File: src/rtl/arc4_pkg.sv
// Shared definitions for the ARC4 init/KSA stage: FSM states, memory/key
// geometry and the key-byte selector used by the key-scheduling datapath.
package arc4_pkg;

    localparam int unsigned MEM_DEPTH = 256;
    localparam int unsigned KEY_BYTES = 3;

    typedef enum logic [3:0] {
        INIT   = 4'd0,
        READI  = 4'd1,
        WAITI  = 4'd2,
        GETJ   = 4'd3,
        READJ  = 4'd4,
        WAITJ  = 4'd5,
        WRITEI = 4'd6,
        WRITEJ = 4'd7,
        DONE   = 4'd8
    } state_e;

    // Key bytes are consumed big-endian: index 0 takes the top byte of the key.
    function automatic logic [7:0] key_byte(input logic [7:0] idx, input logic [23:0] key);
        logic [7:0] sel_s;
        logic [7:0] byte_s;
        sel_s = idx % 8'(KEY_BYTES);
        case (sel_s)
            8'd0:    byte_s = key[23:16];
            8'd1:    byte_s = key[15:8];
            8'd2:    byte_s = key[7:0];
            default: byte_s = 8'h00;
        endcase
        return byte_s;
    endfunction

endpackage

File: src/rtl/arc4_ksa.sv
// ARC4 key-scheduling FSM: seven cycles per index to read S[i], update j,
// read S[j] and swap the two entries through a single-port memory.
module arc4_ksa
    import arc4_pkg::*;
(
    input  logic        clk,
    input  logic        reset,
    input  logic        start,
    input  logic [23:0] key,
    input  logic [7:0]  rddata,
    output logic [7:0]  addr,
    output logic [7:0]  data,
    output logic        wren,
    output logic        done
);

    state_e     state_r, state_n;
    logic [7:0] i_r, i_n;
    logic [7:0] j_r, j_n;
    logic [7:0] temp_i_r, temp_i_n;
    logic [7:0] addr_r, addr_n;
    logic [7:0] data_r, data_n;
    logic       wren_r, wren_n;
    logic       done_r, done_n;
    logic [7:0] j_sum_s;

    assign j_sum_s = j_r + rddata + key_byte(i_r, key);

    assign addr = addr_r;
    assign data = data_r;
    assign wren = wren_r;
    assign done = done_r;

    // State and memory-port registers; the port is set on entry to each state.
    always_ff @(posedge clk) begin
        if (reset) begin
            state_r  <= INIT;
            i_r      <= 8'd0;
            j_r      <= 8'd0;
            temp_i_r <= 8'd0;
            addr_r   <= 8'd0;
            data_r   <= 8'd0;
            wren_r   <= 1'b0;
            done_r   <= 1'b0;
        end else begin
            state_r  <= state_n;
            i_r      <= i_n;
            j_r      <= j_n;
            temp_i_r <= temp_i_n;
            addr_r   <= addr_n;
            data_r   <= data_n;
            wren_r   <= wren_n;
            done_r   <= done_n;
        end
    end

    // Next-state and next-port logic.
    always_comb begin
        state_n  = state_r;
        i_n      = i_r;
        j_n      = j_r;
        temp_i_n = temp_i_r;
        addr_n   = addr_r;
        data_n   = data_r;
        wren_n   = 1'b0;
        done_n   = done_r;
        case (state_r)
            INIT: begin
                if (start) begin
                    state_n = READI;
                    addr_n  = i_r;
                end else begin
                    state_n = INIT;
                end
            end
            READI: state_n = WAITI;
            WAITI: state_n = GETJ;
            GETJ: begin
                // rddata holds S[i] here; the new j goes straight onto the address bus.
                temp_i_n = rddata;
                j_n      = j_sum_s;
                addr_n   = j_sum_s;
                state_n  = READJ;
            end
            READJ: state_n = WAITJ;
            WAITJ: begin
                addr_n  = i_r;
                data_n  = rddata;
                wren_n  = 1'b1;
                state_n = WRITEI;
            end
            WRITEI: begin
                addr_n  = j_r;
                data_n  = temp_i_r;
                wren_n  = 1'b1;
                state_n = WRITEJ;
            end
            WRITEJ: begin
                if (i_r == 8'hFF) begin
                    done_n  = 1'b1;
                    state_n = DONE;
                end else begin
                    i_n     = i_r + 8'd1;
                    addr_n  = i_r + 8'd1;
                    state_n = READI;
                end
            end
            DONE: begin
                done_n  = 1'b1;
                state_n = DONE;
            end
            default: begin
                state_n = INIT;
            end
        endcase
    end

endmodule

File: src/rtl/arc4_init_ksa_top.sv
// DE1-SoC top for ARC4 stage 2: fills S with the identity permutation, then
// hands the memory port to the KSA engine, keyed from the slide switches.
module arc4_init_ksa_top
    import arc4_pkg::*;
(
    input  logic       CLOCK_50,
    input  logic       reset,
    input  logic [3:0] KEY,
    input  logic [9:0] SW,
    output logic [6:0] HEX0,
    output logic [6:0] HEX1,
    output logic [6:0] HEX2,
    output logic [6:0] HEX3,
    output logic [6:0] HEX4,
    output logic [6:0] HEX5,
    output logic [9:0] LEDR
);

    logic [7:0]  mem_r [0:MEM_DEPTH-1];
    logic [7:0]  rddata_r;

    logic [7:0]  init_cnt_r;
    logic [7:0]  init_addr_r;
    logic [7:0]  init_data_r;
    logic        init_wren_r;
    logic        init_done_r;
    logic        init_last_s;

    logic [7:0]  ksa_addr_s;
    logic [7:0]  ksa_data_s;
    logic        ksa_wren_s;
    logic        ksa_done_s;

    logic [7:0]  mem_addr_s;
    logic [7:0]  mem_data_s;
    logic        mem_wren_s;
    logic [23:0] key_s;
    logic        unused_key_s;

    assign key_s        = {14'b0, SW};
    assign unused_key_s = ^KEY;

    // The write of address 255 commits on the same edge that hands over to the KSA.
    assign init_last_s = init_wren_r && (init_addr_r == 8'hFF);

    // Init pass: one identity write per cycle until address 255 has been written.
    always_ff @(posedge CLOCK_50) begin
        if (reset) begin
            init_cnt_r  <= 8'd0;
            init_addr_r <= 8'd0;
            init_data_r <= 8'd0;
            init_wren_r <= 1'b0;
            init_done_r <= 1'b0;
        end else if (init_done_r) begin
            init_wren_r <= 1'b0;
        end else if (init_last_s) begin
            init_wren_r <= 1'b0;
            init_done_r <= 1'b1;
        end else begin
            init_addr_r <= init_cnt_r;
            init_data_r <= init_cnt_r;
            init_wren_r <= 1'b1;
            init_cnt_r  <= init_cnt_r + 8'd1;
        end
    end

    arc4_ksa u_ksa (
        .clk    (CLOCK_50),
        .reset  (reset),
        .start  (init_last_s),
        .key    (key_s),
        .rddata (rddata_r),
        .addr   (ksa_addr_s),
        .data   (ksa_data_s),
        .wren   (ksa_wren_s),
        .done   (ksa_done_s)
    );

    // Memory port ownership: init engine until it finishes, KSA afterwards.
    always_comb begin
        mem_addr_s = init_addr_r;
        mem_data_s = init_data_r;
        mem_wren_s = init_wren_r;
        if (init_done_r) begin
            mem_addr_s = ksa_addr_s;
            mem_data_s = ksa_data_s;
            mem_wren_s = ksa_wren_s;
        end else begin
            mem_addr_s = init_addr_r;
            mem_data_s = init_data_r;
            mem_wren_s = init_wren_r;
        end
    end

    // Single-port state memory with registered read (read-before-write).
    always_ff @(posedge CLOCK_50) begin
        if (mem_wren_s) begin
            mem_r[mem_addr_s] <= mem_data_s;
        end
        rddata_r <= mem_r[mem_addr_s];
    end

    assign HEX0 = 7'h7F;
    assign HEX1 = 7'h7F;
    assign HEX2 = 7'h7F;
    assign HEX3 = 7'h7F;
    assign HEX4 = 7'h7F;
    assign HEX5 = 7'h7F;
    assign LEDR = {8'b0, init_done_r, ksa_done_s};

endmodule

File: config.mk
export PLATFORM = ihp-sg13g2
export DESIGN_NAME = arc4_init_ksa_top
export DESIGN_NICKNAME = d
export VERILOG_FILES = /design/src/rtl/arc4_pkg.sv /design/src/rtl/arc4_ksa.sv /design/src/rtl/arc4_init_ksa_top.sv
export SDC_FILE = /design/constraint.sdc
export NUM_CORES = 1
export LEC_CHECK = 0
export BUFFER_PORTS_ARGS = -buffer_cell sg13g2_buf_2
export CAP_MARGIN = 20
export CORE_MARGIN = 20
export CORE_UTILIZATION = 43
export DETAILED_ROUTE_END_ITERATION = 12
export GPL_TIMING_DRIVEN = 0
export PLACE_DENSITY_LB_ADDON = 0.25
export SYNTH_ARGS = -nofsm -noshare
export SYNTH_HDL_FRONTEND = slang
export SYNTH_SLANG_ARGS = --single-unit
File: constraint.sdc
create_clock -name CLOCK_50 -period 3.1 [get_ports CLOCK_50]
set_input_delay 0.93 -clock CLOCK_50 [delete_from_list [all_inputs] [get_ports CLOCK_50]]
set_output_delay 0.93 -clock CLOCK_50 [all_outputs]
set_load 0.02 [all_outputs]
File: ihp-sg13g2_excerpts/config.mk
# From ihp-sg13g2/config.mk (excerpt)
# The design's config.mk overrides what is set with ?=.
export DONT_USE_CELLS += \
sg13g2_lgcp_1 \
sg13g2_sighold \
sg13g2_slgcp_1 \
sg13g2_dfrbp_2
export MIN_ROUTING_LAYER    ?= Metal2
export MAX_ROUTING_LAYER    ?= Metal5
File: ihp-sg13g2_excerpts/tech.lef
# From ihp-sg13g2/lef/sg13g2_tech.lef (excerpt)
LAYER Metal2
  TYPE ROUTING ;
  DIRECTION VERTICAL ;
  PITCH 0.48 ;
  WIDTH 0.20 ;
END Metal2
LAYER Metal3
  TYPE ROUTING ;
  DIRECTION HORIZONTAL ;
  PITCH 0.42 ;
  WIDTH 0.20 ;
END Metal3
LAYER Metal4
  TYPE ROUTING ;
  DIRECTION VERTICAL ;
  PITCH 0.48 ;
  WIDTH 0.20 ;
END Metal4
LAYER Metal5
  TYPE ROUTING ;
  DIRECTION HORIZONTAL ;
  PITCH 0.42 ;
  WIDTH 0.20 ;
END Metal5
# From ihp-sg13g2/lef/sg13g2_stdcell.lef (excerpt)
SITE CoreSite
  CLASS CORE ;
  SIZE 0.48 BY 3.78 ;
END CoreSite
File: ihp-sg13g2_excerpts/setRC.tcl
# From ihp-sg13g2/setRC.tcl (excerpt)
# kohm/um and pF/um, for estimates until the routed wires are extracted.
set_layer_rc -layer Metal2 -resistance 2.53519E-03 -capacitance 1.69121E-04
set_layer_rc -layer Metal3 -resistance 1.54329E-03 -capacitance 1.82832E-04
set_layer_rc -layer Metal4 -resistance 6.31424E-04 -capacitance 1.66454E-04
set_layer_rc -layer Metal5 -resistance 6.84051E-04 -capacitance 8.57431E-05
set_wire_rc -signal -resistance 2.07259E-03 -capacitance 1.73072E-04
set_wire_rc -clock -resistance 2.48603E-03 -capacitance 1.44812E-04
File: ihp-sg13g2_excerpts/cells.lib
/* Parts of the Liberty data used for synthesis and timing (excerpt, values as in the source).
   Cells: for some kinds of gate, the type with the most instances after synthesis of the first run.
   Some cells of the worst setup path after layout of the first run are included. Some of that
   path's arcs have their delay table, in full. Everything else is left out. */
/* ihp-sg13g2/lib/sg13g2_stdcell_typ_1p20V_25C.lib */
library (sg13g2_stdcell_typ_1p20V_25C) {
  delay_model : table_lookup;
  capacitive_load_unit (1,pf);
  leakage_power_unit : "1pW";
  time_unit : "1ns";
  voltage_unit : "1V";
  nom_temperature : 25;
  nom_voltage : 1.2;
  operating_conditions (sg13g2_stdcell_typ_1p20V_25C) {
    process : 1;
    temperature : 25;
    voltage : 1.2;
  }
  lu_table_template (TIMING_DELAY_7x7ds1) {
    variable_1 : input_net_transition;
    variable_2 : total_output_net_capacitance;
  }
  cell (sg13g2_a21oi_1) {
    area : 9.072;
    cell_leakage_power : 114.477;
    pin (Y) {
      direction : "output";
      function : "!((A1*A2)+B1)";
    }
    pin (A1) {
      direction : "input";
      capacitance : 0.00301392;
    }
    pin (A2) {
      direction : "input";
      capacitance : 0.00304949;
    }
    pin (B1) {
      direction : "input";
      capacitance : 0.00287829;
    }
  }
  cell (sg13g2_buf_1) {
    area : 7.2576;
    cell_leakage_power : 110.317;
    pin (X) {
      direction : "output";
      function : "A";
      timing () {
        related_pin : "A";
        timing_sense : positive_unate;
        timing_type : combinational;
        cell_rise (TIMING_DELAY_7x7ds1) {
          index_1 ("0.0186, 0.0966, 0.174, 0.3294, 0.6408, 1.263, 2.5074");
          index_2 ("0.001, 0.0234, 0.039, 0.0648, 0.108, 0.18, 0.3");
          values ( \
            "0.0497009, 0.115315, 0.158891, 0.230819, 0.350969, 0.551218, 0.884669", \
            "0.0829743, 0.149228, 0.192875, 0.26469, 0.385024, 0.585176, 0.91895", \
            "0.103788, 0.170779, 0.214343, 0.286279, 0.406452, 0.606907, 0.940268", \
            "0.132908, 0.202704, 0.246186, 0.317797, 0.437829, 0.63809, 0.971759", \
            "0.172056, 0.249008, 0.292117, 0.363637, 0.483223, 0.683356, 1.01661", \
            "0.224761, 0.315172, 0.358203, 0.429152, 0.5489, 0.747993, 1.08054", \
            "0.295565, 0.406667, 0.45348, 0.525325, 0.64542, 0.845755, 1.1786" \
          );
        }
      }
    }
    pin (A) {
      direction : "input";
      capacitance : 0.00226339;
    }
  }
  cell (sg13g2_buf_2) {
    area : 9.072;
    pin (X) {
      direction : "output";
      function : "A";
      timing () {
        related_pin : "A";
        timing_sense : positive_unate;
        timing_type : combinational;
        cell_rise (TIMING_DELAY_7x7ds1) {
          index_1 ("0.0186, 0.0966, 0.174, 0.3294, 0.6408, 1.263, 2.5074");
          index_2 ("0.001, 0.0468, 0.078, 0.1296, 0.216, 0.36, 0.6");
          values ( \
            "0.0560683, 0.126202, 0.169967, 0.241918, 0.362315, 0.562233, 0.895548", \
            "0.0935084, 0.164723, 0.20844, 0.280341, 0.400506, 0.601202, 0.934418", \
            "0.117733, 0.190429, 0.234213, 0.306203, 0.42641, 0.626761, 0.960431", \
            "0.152792, 0.229717, 0.272788, 0.344359, 0.46425, 0.664215, 0.997503", \
            "0.200937, 0.287749, 0.330368, 0.401223, 0.520785, 0.719891, 1.05289", \
            "0.26609, 0.368462, 0.411913, 0.48229, 0.601108, 0.800279, 1.13212", \
            "0.354724, 0.48041, 0.528316, 0.600564, 0.719995, 0.917843, 1.24889" \
          );
        }
      }
    }
    pin (A) {
      direction : "input";
      capacitance : 0.00261926;
    }
  }
  cell (sg13g2_dfrbpq_1) {
    area : 48.9888;
    cell_leakage_power : 510.516;
    pin (Q) {
      direction : "output";
      function : "IQ";
      timing () {
        related_pin : "CLK";
        timing_sense : non_unate;
        timing_type : rising_edge;
        cell_rise (TIMING_DELAY_7x7ds1) {
          index_1 ("0.0186, 0.0966, 0.174, 0.3294, 0.6408, 1.263, 2.5074");
          index_2 ("0.001, 0.0234, 0.039, 0.0648, 0.108, 0.18, 0.3");
          values ( \
            "0.156312, 0.221556, 0.264872, 0.336742, 0.456284, 0.655461, 0.98727", \
            "0.193883, 0.259702, 0.303134, 0.374646, 0.494267, 0.693571, 1.02603", \
            "0.219552, 0.28525, 0.328671, 0.400172, 0.519756, 0.718981, 1.05283", \
            "0.258003, 0.323679, 0.367198, 0.438686, 0.558207, 0.75734, 1.0894", \
            "0.313349, 0.378983, 0.422406, 0.494019, 0.613563, 0.812697, 1.14462", \
            "0.389671, 0.455303, 0.498808, 0.570266, 0.689911, 0.889149, 1.22102", \
            "0.492522, 0.55849, 0.601935, 0.673454, 0.793027, 0.992345, 1.32417" \
          );
        }
      }
    }
    pin (CLK) {
      direction : "input";
      capacitance : 0.00276968;
    }
    pin (D) {
      direction : "input";
      capacitance : 0.00141962;
    }
    pin (RESET_B) {
      direction : "input";
      capacitance : 0.00508666;
    }
    ff (IQ,IQN) {
      clear : "RESET_B'";
      clocked_on : "CLK";
      next_state : "D";
    }
  }
  cell (sg13g2_mux2_1) {
    area : 18.144;
    cell_leakage_power : 246.339;
    pin (X) {
      direction : "output";
      function : "(!S*A0)+(S*A1)";
    }
    pin (A0) {
      direction : "input";
      capacitance : 0.00278055;
    }
    pin (A1) {
      direction : "input";
      capacitance : 0.00288461;
    }
    pin (S) {
      direction : "input";
      capacitance : 0.00505031;
    }
  }
  cell (sg13g2_nor2b_1) {
    area : 9.072;
    cell_leakage_power : 130.258;
    pin (Y) {
      direction : "output";
      function : "!(A+!B_N)";
    }
    pin (A) {
      direction : "input";
      capacitance : 0.00292348;
    }
    pin (B_N) {
      direction : "input";
      capacitance : 0.00226593;
    }
  }
}
### The excerpt's cells in the synthesized netlist of the first run

Cells by type
* buf_1: count 58, total area 420.9 sq um
* dfrbpq_1: count 31, total area 1518.7 sq um
* a21oi_1: count 12, total area 108.9 sq um
* nor2b_1: count 12, total area 108.9 sq um
* mux2_1: count 9, total area 163.3 sq um
* buf_2: count 1, total area 9.1 sq um
* types not in the excerpt (25): count 95, total area 894.5 sq um
* total: count 218, total area 3224.2 sq um

### Worst setup path after layout of the first run, arc by arc

Loads are pin plus wire capacitance. Wire resistance can move a delay away from a plain table lookup.

* path kind: register to output
* clock arrival at the launching flip-flop: 0.2189 ns

Arcs
* dfrbpq_1: arc CLK -> Q, edge in and out rise -> rise, wire delay to the input 0.0000 ns, input slew 0.0347 ns, fanout 3, load capacitance 0.0110 pF, cell delay 0.1930 ns
* buf_1: arc A -> X, edge in and out rise -> rise, wire delay to the input 0.0001 ns, input slew 0.0537 ns, fanout 1, load capacitance 0.0032 pF, cell delay 0.0710 ns
* buf_2: arc A -> X, edge in and out rise -> rise, wire delay to the input 0.0000 ns, input slew 0.0242 ns, fanout 1, load capacitance 0.0230 pF, cell delay 0.0922 ns

* arrival: 0.5756 ns
* required time: 2.1700 ns
* slack: 1.5944 ns

==> impl_metrics.tcl, run 1 <==
set metrics [dict create \
    synth.area.top_cells "dfrbpq_1 (47%), buf_1 (13%), mux2_1 (5.1%), a21oi_1 (3.4%), nor2b_1 (3.4%)" \
    setup_tns_ns 0 \
    period_share_pct 48.6 \
    use_metal2_pct 12.7 \
    cts_inserted_buffers 9 \
    clock-sinks 31 \
    grt_usage_pct 5.31 \
    cp_slowest_cell "dfrbpq_1" \
    seq_area_frac_synth_pct 47.1 \
    slew_headroom_pct 85.5 \
    h-tree-depth 3 \
    fin_nets 334 \
    whs_ns 0.294 \
    worst_ep_required_time_ns 2.17 \
    antenna_cells 0 \
    grt_max_degree 9 \
    rsz0062_at_grt "false" \
    via_per_inst 4.58 \
    finalHoldViolCount 0 \
    critPathMaxStageDelay_ns 0.19 \
    ios 68 \
    antenna_found_initial 0 \
    outcome "finished, final reports clean" \
    hold_path_class "flip-flop to flip-flop" \
    max_freq_mhz 664 \
    worst_pin_slew_ns 0.363 \
    setup_violations 0 \
    tapCellCount 0 \
    cts.repair.resized 0 \
    grt_pass1_wl_um 9170 \
    finalCriticalPeriod_ns 1.51 \
    synth_top_cell_area_share_pct 47.1 \
    final_common_cell "tiehi" \
    path_clk_slew_ns 0.04 \
    gr-usage-metal3_pct 8.99 \
    clock_latency_ns 0.22 \
    endpoint_kind "output port" \
    syn2layout_area_growth_pct 24.4 \
    cts_buffer_depth 2 \
    layout_common_cells "tiehi (73), buf_1 (66), dfrbpq_1 (31)" \
    num_vias 1453 \
    dr.pass1.iters 4 \
    critPathArrivalTime_ns 0.58 \
    critical_path_class "flip-flop to output port" \
    path_cells "buf_1 > buf_2" \
    netlist_instances 218 \
    yosysWarnings 1 \
    busiest_layer "Metal2" \
    grtUsagemetal4_pct 0 \
    synth_area_per_cell_um2 14.8 \
    routed_wl_um 5630 \
    drive_gt1_share_pct 5.36 \
    cts_tree "done" \
    crit_fanout 3 \
    cts_hold_buffers 0 \
    yosys.area.top_type "dfrbpq_1" \
    synth-seq-cells 31 \
    cts_root_buf "buf_4" \
    nFillCells 404 \
    dp_hpwl_um 4460 \
    ant_nets 0 \
    die_h_um 127 \
    initial_core_util_pct 44.9 \
    wire_per_inst_um 17.8 \
    post-route-drc-count 0 \
    drt_iter0_drc 46 \
    start_kind "flip-flop" \
    ir_drop_mv 1.48 \
    row_count 22 \
    post-cts-setup-buffers 0 \
    drv_fanout 0 \
    power_density_nw_per_um2 202 \
    synth_cell_type_count 31 \
    coreArea_um2 7190 \
    cap_viol_max_count 0 \
    die_area_um2 16000 \
    grt_pass1_vias 1560 \
    grt_overflow_total 0 \
    gp_congestion 0.563 \
    numPortBuffers 2 \
    leakage_nw 210 \
    synth_area_um2 3220 \
    die_w_um 127 \
    finClkSkew_ns 0.00261 \
    drv_slew 0 \
]
## path summary, 6_finish.rpt
check / from / to / slack, ns / cells after the start
setup / recovery: init_done_r$_SDFF_PP0_ / LEDR[1] / 1.59 / 2
hold reg to reg: u_ksa.i_r[1]$_SDFFE_PP0P_ / u_ksa.i_r[1]$_SDFFE_PP0P_ / 0.29 / 2
setup reg to reg: init_addr_r[5]$_SDFFE_PP0P_ / init_addr_r[6]$_SDFFE_PP0P_ / 1.85 / 6
hold / removal: u_ksa.i_r[1]$_SDFFE_PP0P_ / u_ksa.i_r[1]$_SDFFE_PP0P_ / 0.29 / 2
## state kept, by name, summed over array words and instances (netlist names)
signal	count
init_addr_r	8
init_cnt_r	8
u_ksa.i_r	8
u_ksa.state_r	4
init_done_r	1
init_wren_r	1
u_ksa.done	1
## synthesized netlist by cell type, drive strengths merged
master  instances
or3             2
a21o            1
nand2          10
tiehi           1
nand3b          1
xor2            1
xnor2           1
nand2b         10
buf            59
and2            2
mux2            9
and4            2
or2             1
nor2b          12
or4             1
nand3           9
nor3           12
dfrbpq         31
a21oi          12
and3            2
o21ai           8
inv             7
nor2           11
nor4            9
nand4           3
tielo           1
## stage by stage
stage	cells	utilization, %	worst slack [ns]	instance area [um2]	power (mW)
2_1_floorplan	297	-	1.66	3800	0.604
3_3_place_gp	299	53.1	1.51	3820	0.608
3_5_place_dp	307	53.9	1.37	3870	0.609
4_1_cts	317	55.8	1.58	4010	0.809
5_1_grt	317	55.8	1.54	4010	0.840
6_report	317	55.8	1.59	4010	0.808
## worst max-delay path: cells and delay by family, from the launching register on
kind | cells | cell delay, ns
DFF | 1 | 0.19
buffers and inverters | 2 | 0.16
## cell type report
cell class / count / area (um2) / area share (%)
flip-flops and latches: 31 / 1520 / 37.9
multi-input cells: 119 / 1220 / 30.5
tie cells: 81 / 588 / 14.7
plain buffers: 59 / 430 / 10.7
clock buffers: 9 / 131 / 3.26
repair buffers: 10 / 76.2 / 1.90
inverters: 7 / 38.1 / 0.950
clock inverters: 1 / 5.44 / 0.136
## metal layers
| metal | wire (um) | part of all wire, % |
|---|---|---|
| Metal5 | 0 | 0 |
| Metal4 | 63 | 1.1 |
| Metal3 | 2750 | 49 |
| Metal2 | 2820 | 50 |
## cells by family after synthesis
kind of cell           Yosys count  synth area share (%)
XOR/XNOR                         2                 0.900
multiplexers                     9                  5.06
AND/OR/NAND/NOR                 87                  25.9
flip-flops                      31                  47.1
other                            2                 0.450
buffers and inverters           66                  14.5
AO/OA/AOI/OAI                   21                  6.02
## power breakdown
| group | switching [mW] | total (mW) | internal (mW) |
|---|---|---|---|
| clock network | 0.0930 | 0.200 | 0.107 |
| registers | 0.00347 | 0.550 | 0.546 |
| logic | 0.0427 | 0.0587 | 0.0160 |
| total | 0.139 | 0.808 | 0.669 |
(Power assumes the default switching activity.)
==> run 2, diff against run 1 <==
Settings changed: ABC_AREA from default to 1.
Clock period 3.1 ns to 1.2 ns, I/O delays scaled along.
==> impl_metrics.tcl, run 2 <==
set metrics [dict create \
    dr.pass1.iters 4 \
    antenna_found_initial 0 \
    outcome "finished, final reports clean" \
    tapCellCount 0 \
    synth-seq-cells 31 \
    comb_power_share_pct 6.9 \
    final_common_cell "tiehi" \
    finalCriticalPeriod_ns 1.08 \
    seq_area_frac_synth_pct 49.9 \
    setup_tns_ns 0 \
    cts.repair.resized 0 \
    rsz0062_at_grt "false" \
    drv_slew 0 \
    synth-main-ff-cell "dfrbpq_1" \
    ant_nets 0 \
    via_per_inst 4.16 \
    grt_pass1_vias 1387 \
    finClkSkew_ns 0.00291 \
    ir_drop_mv 3.12 \
    wire_per_inst_um 15.9 \
    drt_iter0_drc 65 \
    min_from "init_cnt_r[3]$_SDFFE_PP0P_" \
    power_density_nw_per_um2 545 \
    period_share_pct 89.9 \
    initial_core_util_pct 45.9 \
    cts_inserted_buffers 9 \
    endpoint_kind "flip-flop" \
    cts_hold_buffers 0 \
    die_area_um2 15400 \
    worst_pin_slew_ns 0.175 \
    leakage_nw 184 \
    num_vias 1306 \
    crit_fanout 4 \
    grt_usage_pct 4.87 \
    hold_path_class "flip-flop to flip-flop" \
    die_w_um 124 \
    dp_hpwl_um 4050 \
    critPathArrivalTime_ns 1.17 \
    ff_latch_area_um2 1520 \
    antenna_cells 0 \
    yosys.area.top_type "dfrbpq_1" \
    start_kind "flip-flop" \
    drv_fanout 0 \
    coreArea_um2 6630 \
    path_clk_slew_ns 0.04 \
    critical_path_class "flip-flop to flip-flop" \
    reg.largest.list "init_addr_r: 8 flops, init_cnt_r: 8 flops, u_ksa.i_r: 8 flops" \
    cap_viol_max_count 0 \
    h-tree-depth 3 \
    rr_startpoint "u_ksa.i_r[0]$_SDFFE_PP0P_" \
    synth.area.top_cells "dfrbpq_1 (50%), buf_1 (13%), nand2_1 (7.6%), a21oi_1 (4.2%), o21ai_1 (4.2%)" \
    p_total_mw 2.06 \
    slew_headroom_pct 93.0 \
    die_h_um 124 \
    power.net_switching_mw 0.340 \
    intPower_mw 1.72 \
    grt_overflow_total 0 \
    max_freq_mhz 927 \
    synth_most_common_cell "buf_1" \
    multi_input_area_um2 982 \
    layout_common_cells "tiehi (73), buf_1 (55), nand2_1 (32)" \
    cts_tree "done" \
    setup_violations 0 \
    post-route-drc-count 0 \
    pwr-share-seq_pct 68.6 \
    clock-sinks 31 \
    synth_top_cell_area_share_pct 49.9 \
    grt_pass1_wl_um 8140 \
    syn2layout_area_growth_pct 24.4 \
    cts_buffer_depth 2 \
    clockPowerShare_pct 24.4 \
    finalHoldViolCount 0 \
    ios 68 \
    fin_nets 331 \
    yosysWarnings 1 \
    swShare_pct 16.5 \
    routed_wl_um 4990 \
    synth_area_per_cell_um2 13.8 \
    synth_area_um2 3040 \
    synth_common_cells "buf_1 (53), nand2_1 (32), dfrbpq_1 (31)" \
    post-cts-setup-buffers 0 \
    row_count 21 \
    netlist_instances 221 \
    grt_max_degree 9 \
    numPortBuffers 2 \
    drive_gt1_share_pct 7.96 \
    cts_root_buf "buf_4" \
    synth_cell_type_count 26 \
    gp_congestion 0.544 \
    nFillCells 402 \
    cp-startpoint "u_ksa.i_r[0]$_SDFFE_PP0P_" \
    clock_latency_ns 0.22 \
    worst_ep_required_time_ns 1.29 \
]
==> run 2: power by group through the flow <==
stage	logic, mW	registers (mW)	clock network (mW)
finish	0.143	1.42	0.504
global route	0.162	1.41	0.557
CTS	0.131	1.41	0.525
detailed placement	0.131	1.43	0
global placement	0.129	1.43	0
floorplan	0.124	1.43	0
==> run 2: worst max-delay path, stage by stage (launching register included) <==
cell and delay (ns):
dfrbpq_1 0.22, nand3_1 0.18, nor2b_2 0.10, nand2_2 0.08, nor2_2 0.08, nand2_1 0.10
inv_2 0.05, o21ai_1 0.06, nor2_1 0.08
==> run 2: per-layer routing <==
metal / routed length (um) / vias to the layer above / GRT usage, %
Metal1: - / 773 / -
Metal2: 2500 / 515 / 11.6
Metal3: 2420 / 18 / 8.27
Metal4: 80 / 0 / 0
Metal5: 0 / - / 0
==> run 2: path summary, 6_finish.rpt <==
| path | slack (ns) | to | depth (start not counted) |
|---|---|---|---|
| worst min-delay path | 0.29 | init_addr_r[3]$_SDFFE_PP0P_ | 2 |
| worst max register to register | 0.12 | u_ksa.i_r[6]$_SDFFE_PP0P_ | 8 |
| worst max-delay path | 0.12 | u_ksa.i_r[6]$_SDFFE_PP0P_ | 8 |
| worst min register to register | 0.29 | init_addr_r[3]$_SDFFE_PP0P_ | 2 |
==> run 2: final cells by class <==
cell class	count	share of cell area, %
clock buffers	9	3.45
plain buffers	54	10.6
multi-input cells	111	25.9
flip-flops and latches	31	40.1
tie cells	81	15.5
inverters	23	3.36
repair buffers	4	0.863
clock inverters	1	0.144
==> run 2: cells by family (layout without fill, tap and decap cells) <==
group           count (synthesis)  count (layout)  share of synthesized area (%)
compound gates                 30              30                           9.19
xor+xnor                        2               2                          0.955
buf+inv                        77              91                           17.3
flops                          31              31                           49.9
other cells                     2              81                          0.477
simple gates                   79              79                           22.1
==> run 2: through the flow <==
stage	cell area (um2)	setup WS (ns)	std cells	util, %	hold slack (ns)
2_1_floorplan	3610	0.257	300	-	0.268
3_3_place_gp	3630	0.102	302	54.8	0.279
3_5_place_dp	3650	0.0716	304	55.0	0.281
4_1_cts	3780	0.126	314	57.1	0.297
6_report	3780	0.121	314	57.1	0.291
5_1_grt	3780	0.00737	314	57.1	0.300
